[src/rtl/decode_fetch_ctrl.sv]
// Decode-stage front end: fetches words into a byte buffer, presents a byte window, retires lengths, handles redirects.
// Optional statistics counters (stat_retired, stat_starved) are enabled by defining DECODE_FETCH_STATS_EN.
module decode_fetch_ctrl #(
    parameter int WIN_BYTES = 9,
    parameter int BUF_BYTES = 16
) (
    input  logic                   clk,
    input  logic                   rst_n,
    input  logic                   redirect,
    input  logic [31:0]            redirect_pc,
    output logic                   fetch_valid,
    input  logic                   fetch_ready,
    output logic [31:0]            fetch_addr,
    input  logic                   fetch_rvalid,
    input  logic [31:0]            fetch_rdata,
    output logic [8*WIN_BYTES-1:0] window,
    output logic                   window_valid,
    output logic [31:0]            window_pc,
    input  logic                   consume_valid,
    input  logic [3:0]             consume_len,
    output logic                   err
`ifdef DECODE_FETCH_STATS_EN
    ,
    output logic [31:0]            stat_retired,
    output logic [31:0]            stat_starved
`endif
);

    localparam int CW = $clog2(BUF_BYTES + 1);
    localparam int IW = $clog2(BUF_BYTES);

    typedef enum logic [1:0] {IDLE, RUN, HALT} state_t;

    state_t          state_reg, state_next;
    logic [CW-1:0]   count_reg, count_next;
    logic [31:0]     pc_reg, pc_next;
    logic [31:0]     fetch_addr_reg, fetch_addr_next;
    logic [31:0]     restart_reg, restart_next;
    logic            pend_reg, pend_next;
    logic            stale_reg, stale_next;
    logic            inflight_reg, inflight_next;
    logic            drop_reg, drop_next;
    logic            first_reg, first_next;
    logic [1:0]      off_reg, off_next;
    logic [7:0]      fifo_reg [BUF_BYTES];
    logic [7:0]      rbyte [4];

    logic            accept;
    logic            cons_act;
    logic            cons_legal;
    logic            do_shift;
    logic            fill;
    logic [1:0]      skip;
    logic [CW-1:0]   shift_len;
    logic [CW-1:0]   post_cnt;
    logic [CW-1:0]   appended;

    genvar gi;

    assign window_valid = (state_reg == RUN) && (count_reg >= CW'(WIN_BYTES));
    // A pending request is held even outside RUN so its address stays stable until accepted.
    assign fetch_valid  = pend_reg ||
                          ((state_reg == RUN) && !inflight_reg && (count_reg <= CW'(BUF_BYTES - 4)));
    assign fetch_addr   = fetch_addr_reg;
    assign window_pc    = pc_reg;
    assign err          = (state_reg == HALT);

    assign accept     = fetch_valid && fetch_ready;
    assign cons_act   = consume_valid && window_valid;
    assign cons_legal = (consume_len != 4'd0) && ({28'd0, consume_len} <= 32'(WIN_BYTES));
    assign do_shift   = !redirect && cons_act && cons_legal;
    assign fill       = !redirect && fetch_rvalid && inflight_reg && !drop_reg;
    assign skip       = first_reg ? off_reg : 2'd0;
    assign shift_len  = do_shift ? CW'(consume_len) : '0;
    assign post_cnt   = count_reg - shift_len;
    assign appended   = fill ? (CW'(4) - CW'(skip)) : '0;
    assign count_next = redirect ? '0 : (post_cnt + appended);

    generate
        for (gi = 0; gi < 4; gi++) begin : g_rbyte
            assign rbyte[gi] = fetch_rdata[8*gi +: 8];
        end
        for (gi = 0; gi < WIN_BYTES; gi++) begin : g_win
            assign window[8*gi +: 8] = fifo_reg[gi];
        end
    endgenerate

    // Each buffer byte takes the shifted byte, then is overwritten by an appended byte if it lands here.
    // Bytes at or above count are always zero, so the window needs no masking.
    generate
        for (gi = 0; gi < BUF_BYTES; gi++) begin : g_byte
            localparam logic [CW:0] GI = (CW+1)'(gi);
            logic [CW:0] src;
            logic [CW:0] rel;
            logic [CW:0] k;
            logic [7:0]  byte_next;

            always_comb begin
                byte_next = '0;
                src       = GI + {1'b0, shift_len};
                rel       = GI - {1'b0, post_cnt};
                k         = rel + {{(CW-1){1'b0}}, skip};
                if (!redirect) begin
                    if (src < (CW+1)'(BUF_BYTES)) begin
                        byte_next = fifo_reg[src[IW-1:0]];
                    end
                    if (fill && (GI >= {1'b0, post_cnt}) && (k < (CW+1)'(4))) begin
                        byte_next = rbyte[k[1:0]];
                    end
                end
            end

            always_ff @(posedge clk or negedge rst_n) begin
                if (!rst_n) begin
                    fifo_reg[gi] <= '0;
                end else begin
                    fifo_reg[gi] <= byte_next;
                end
            end
        end
    endgenerate

    always_comb begin
        state_next      = state_reg;
        pc_next         = pc_reg;
        fetch_addr_next = fetch_addr_reg;
        restart_next    = restart_reg;
        pend_next       = pend_reg;
        stale_next      = stale_reg;
        inflight_next   = inflight_reg;
        drop_next       = drop_reg;
        first_next      = first_reg;
        off_next        = off_reg;
        if (redirect) begin
            state_next    = RUN;
            pc_next       = redirect_pc;
            first_next    = 1'b1;
            off_next      = redirect_pc[1:0];
            inflight_next = accept || (inflight_reg && !fetch_rvalid);
            drop_next     = accept || (inflight_reg && !fetch_rvalid);
            if (fetch_valid && !fetch_ready) begin
                // Old-address request keeps its address; the new stream starts once it is accepted.
                pend_next    = 1'b1;
                stale_next   = 1'b1;
                restart_next = {redirect_pc[31:2], 2'b00};
            end else begin
                pend_next       = 1'b0;
                stale_next      = 1'b0;
                fetch_addr_next = {redirect_pc[31:2], 2'b00};
            end
        end else begin
            if (cons_act && !cons_legal) begin
                state_next = HALT;
            end
            if (do_shift) begin
                pc_next = pc_reg + {28'd0, consume_len};
            end
            if (fetch_rvalid && inflight_reg) begin
                inflight_next = 1'b0;
                drop_next     = 1'b0;
            end
            if (fill) begin
                first_next = 1'b0;
            end
            if (accept) begin
                inflight_next = 1'b1;
                pend_next     = 1'b0;
                if (stale_reg) begin
                    drop_next       = 1'b1;
                    stale_next      = 1'b0;
                    fetch_addr_next = restart_reg;
                end else begin
                    fetch_addr_next = fetch_addr_reg + 32'd4;
                end
            end else if (fetch_valid) begin
                pend_next = 1'b1;
            end
        end
    end

    always_ff @(posedge clk or negedge rst_n) begin
        if (!rst_n) begin
            state_reg      <= IDLE;
            count_reg      <= '0;
            pc_reg         <= '0;
            fetch_addr_reg <= '0;
            restart_reg    <= '0;
            pend_reg       <= 1'b0;
            stale_reg      <= 1'b0;
            inflight_reg   <= 1'b0;
            drop_reg       <= 1'b0;
            first_reg      <= 1'b0;
            off_reg        <= 2'd0;
        end else begin
            state_reg      <= state_next;
            count_reg      <= count_next;
            pc_reg         <= pc_next;
            fetch_addr_reg <= fetch_addr_next;
            restart_reg    <= restart_next;
            pend_reg       <= pend_next;
            stale_reg      <= stale_next;
            inflight_reg   <= inflight_next;
            drop_reg       <= drop_next;
            first_reg      <= first_next;
            off_reg        <= off_next;
        end
    end

`ifdef DECODE_FETCH_STATS_EN
    logic [31:0] retired_reg, starved_reg;

    always_ff @(posedge clk or negedge rst_n) begin
        if (!rst_n) begin
            retired_reg <= '0;
            starved_reg <= '0;
        end else if (redirect && (state_reg == IDLE)) begin
            retired_reg <= '0;
            starved_reg <= '0;
        end else begin
            if (do_shift) begin
                retired_reg <= retired_reg + 32'd1;
            end
            if ((state_reg == RUN) && !window_valid) begin
                starved_reg <= starved_reg + 32'd1;
            end
        end
    end

    assign stat_retired = retired_reg;
    assign stat_starved = starved_reg;
`endif

endmodule

[config.mk]
export PLATFORM = ihp-sg13g2
export DESIGN_NAME = decode_fetch_ctrl
export DESIGN_NICKNAME = d
export VERILOG_FILES = /design/src/rtl/decode_fetch_ctrl.sv
export SDC_FILE = /design/constraint.sdc
export NUM_CORES = 1
export LEC_CHECK = 0
export ABC_AREA = 1
export BUFFER_PORTS_ARGS = -buffer_cell sg13g2_buf_2
export CORE_ASPECT_RATIO = 1.1
export CORE_UTILIZATION = 35
export DETAILED_ROUTE_END_ITERATION = 16
export GPL_ROUTABILITY_DRIVEN = 0
export SYNTH_ARGS = -nofsm -noshare
export SYNTH_HDL_FRONTEND = slang
export SYNTH_SLANG_ARGS = --single-unit
export TNS_END_PERCENT = 50
[constraint.sdc]
create_clock -name clk -period 3.3 [get_ports clk]
set_input_delay 0.495 -clock clk [delete_from_list [all_inputs] [get_ports clk]]
set_output_delay 0.495 -clock clk [all_outputs]
set_load 0.02 [all_outputs]
==> metrics.txt <==
result of the run finished, final reports clean; area occupied by registers 0.0115 mm2; final setup fails 0; fraction of layout cells with a size suffix above 1 12.2%; level count of the clock H-tree 3; critical path type flip-flop to flip-flop; floorplan row count 84; Avg Synthesized Cell Area 12.3 um2; remaining max-slew budget at the tightest pin 75.9%; width of the die 325 um; clk sinks 234; count of state elements after synthesis 234; diodes inserted 0; number of port buffers 210; data arrival at the endpoint of the critical path 3.20 ns; total number of vias 18,900; overall overflow remaining after global route 0; 1st-pass router iterations 5; power density relative to cell area 243 mW/mm2; pins over their fanout limit 0; Req. time, crit path 3.42 ns; overall die area 0.115 mm2; Area Growth Syn to Fin 11.1%; Main synth FF type sg13g2_dfrbpq_1; worst hold-check path type flip-flop to flip-flop; via count of the first global-routing pass 17,800; final design instance area without fill 0.0360 mm2; Setup Skew 0.00988 ns; total global-route track usage 10.5%; post-synthesis cell type count 36; final slew viol count 0; wire length of the first global-routing pass 136,000 um; area of the core 0.0921 mm2; Final Worst Setup Slack 0.228 ns; number of filler cells placed in the layout 6,085; largest cells by area after synthesis sg13g2_dfrbpq_1 35%, sg13g2_nand2_1 10%, sg13g2_o21ai_1 8.1%; routed length per placed instance 32.6 um; maximum number of pins on one net before global-route repair 9; count of warnings emitted by yosys 1; pin slew with the least headroom to its limit 0.603 ns; flop2flop setup slack 0.23 ns; top cell type by total area after synthesis sg13g2_dfrbpq_1; clock tree from TritonCTS built; RSZ-0062 raised after global routing yes; highest fanout seen on the critical path 8; post-synthesis share of cell area spent on xor and xnor gates 1.57%; DRC Markers 0; post-layout min period 3.07 ns; area share of and/or/nand/nor cells after synthesis 26.6%; summed instance area of the synthesized netlist 0.0325 mm2; post-place setup slack 0.0759 ns; fin nets 2,988; top-area cell type share of the netlist area 35.3%; number of tapcells 0; Max Freq 0.325 GHz; WL final 95,000 um; sort of element at the end of the critical path flip-flop; Iter 0 DRT Violations 1,629; starting density of the core 35.3%; total area of multi-input combinational cells 0.0170 mm2; compound-cell area share of the yosys netlist 20.7%; combinational family with the most area after synthesis simple AND/OR/NAND/NOR gates; worst vdd ir 18,700 uV; Die Height 354 um; share of synthesized area spent on multiplexers 3.35%; Boundary Pins 213; ratio of final minimum period to clock period 93.1%; post-synthesis sequential area ratio 35.3%; most frequent cell after synthesis sg13g2_nand2_1; via-per-instance ratio 6.50; Routed Antenna Nets 0; number of maximum-capacitance violations 0; Post-Route Hold Slack 0.315 ns; number of cells produced by synthesis 2,638; cts bufs inserted 39; Post-DP HPWL 80,000 um; clk slew on worst S/H paths 0.02 ns; antenna violations before repair 0; most frequent cells after synthesis 452 x sg13g2_nand2_1, 289 x sg13g2_o21ai_1, 274 x sg13g2_a21oi_1; clock insertion delay at the later pin of the skew report 0.27 ns; clock tree root driver cell sg13g2_buf_16; leakage 3640 nW; placed cell area 0.0341 mm2; Hold Vio Cnt, Final 0; number of flip-flops under the largest register name 72; Clock Path Buffers 3; critical path startpoint category flip-flop
path summary, 6_finish.rpt:
check	to	cells past startpoint	from
setup / recovery	window[51]	20	count_reg[3]
hold / removal	restart_reg[29]	1	restart_reg[29]
setup reg to reg	window[51]	20	count_reg[3]
hold reg to reg	restart_reg[29]	1	restart_reg[29]
max in group asynchronous	fifo_reg[18]	5	rst_n
min in group asynchronous	window[67]	2	rst_n
metal layers:
metal	wire [um]	global-route usage (%)	vias up	share of wire [%]
Metal4	8160	1.29	34	8.6
Metal2	43700	24.5	8764	46
Metal1	-	-	9318	-
Metal3	42700	16.8	833	45
Metal5	382	0.0829	-	0.40
kinds of logic after synthesis:
| logic type | Yosys count |
|---|---|
| DFF | 234 |
| AOI/OAI and AO/OA | 690 |
| other | 1 |
| and+or+nand+nor | 1064 |
| muxes | 60 |
| xor gates and xnor gates | 35 |
| buffers and inverters | 554 |
stage by stage:
stage	cells	TNS (ns)	total power [mW]	utilization [%]
2_1_floorplan	2639	0	5.37	-
3_3_place_gp	2873	0	5.96	37.1
3_5_place_dp	2873	0	5.97	37.1
4_1_cts	2915	0	8.77	39.2
5_1_grt	2915	-0.000205	9.05	39.2
6_report	2915	0	8.76	39.2
final cells by class:
| cell class | count | share of cell area [%] |
|---|---|---|
| clock buffer | 42 | 5.29 |
| inverter | 275 | 4.32 |
| multi-input combinational | 1849 | 47.0 |
| sequential | 234 | 31.8 |
| tie | 2 | 0.0403 |
| timing repair buffer | 513 | 11.5 |
cells in the final DEF (no fill, tap or decap), types with 7 or more instances in the layout:
cell type | synthesis | final
sg13g2_a21oi_1 | 274 | 274
sg13g2_buf_1 | 215 | 292
sg13g2_nand2_1 | 452 | 452
sg13g2_buf_16 | 1 | 42
sg13g2_nor2b_1 | 75 | 75
sg13g2_nor2_2 | 18 | 18
sg13g2_nor2_1 | 235 | 235
sg13g2_xor2_1 | 7 | 7
sg13g2_nand2_2 | 34 | 34
sg13g2_o21ai_1 | 289 | 289
sg13g2_a221oi_1 | 45 | 45
sg13g2_a22oi_1 | 59 | 59
sg13g2_and2_1 | 10 | 10
sg13g2_xnor2_1 | 28 | 28
sg13g2_dfrbpq_1 | 234 | 234
sg13g2_buf_2 | 37 | 218
sg13g2_nand4_1 | 11 | 11
sg13g2_a21oi_2 | 11 | 11
sg13g2_inv_1 | 261 | 261
sg13g2_a21o_1 | 12 | 12
sg13g2_nand2b_1 | 44 | 44
sg13g2_nor3_1 | 58 | 58
sg13g2_nand3_1 | 102 | 102
sg13g2_inv_2 | 8 | 8
sg13g2_nor3_2 | 13 | 13
sg13g2_mux2_1 | 60 | 60
power by group:
| part | total [mW] | internal (mW) | switching (mW) |
|---|---|---|---|
| registers | 4.39 | 4.23 | 0.158 |
| clock network | 2.80 | 1.85 | 0.945 |
| logic | 1.57 | 0.582 | 0.985 |
| total | 8.76 | 6.66 | 2.09 |
timing repair:
item                                    in CTS  in global routing
setup buffers                                0                  0
gates resized for setup                      0                  1
endpoints found under the setup margin       0                  5
hold buffers                                 0                  0
worst max-delay path, stage by stage, from the launching register on:
cell and delay (ns):
sg13g2_dfrbpq_1 0.23, sg13g2_inv_2 0.05, sg13g2_a21oi_2 0.06, sg13g2_nor3_1 0.05, sg13g2_nor3_2 0.14, sg13g2_and2_2 0.17
sg13g2_nand2_2 0.07, sg13g2_nor2_2 0.15, sg13g2_inv_8 0.05, sg13g2_buf_1 0.15, sg13g2_nor2_1 0.17, sg13g2_xnor2_1 0.20
sg13g2_xor2_1 0.17, sg13g2_buf_1 0.18, sg13g2_buf_1 0.18, sg13g2_nand2_1 0.10, sg13g2_nor3_1 0.23, sg13g2_buf_2 0.21
sg13g2_buf_1 0.15, sg13g2_a21oi_1 0.06, sg13g2_a221oi_1 0.15
Power figures use the tool's default switching activity.
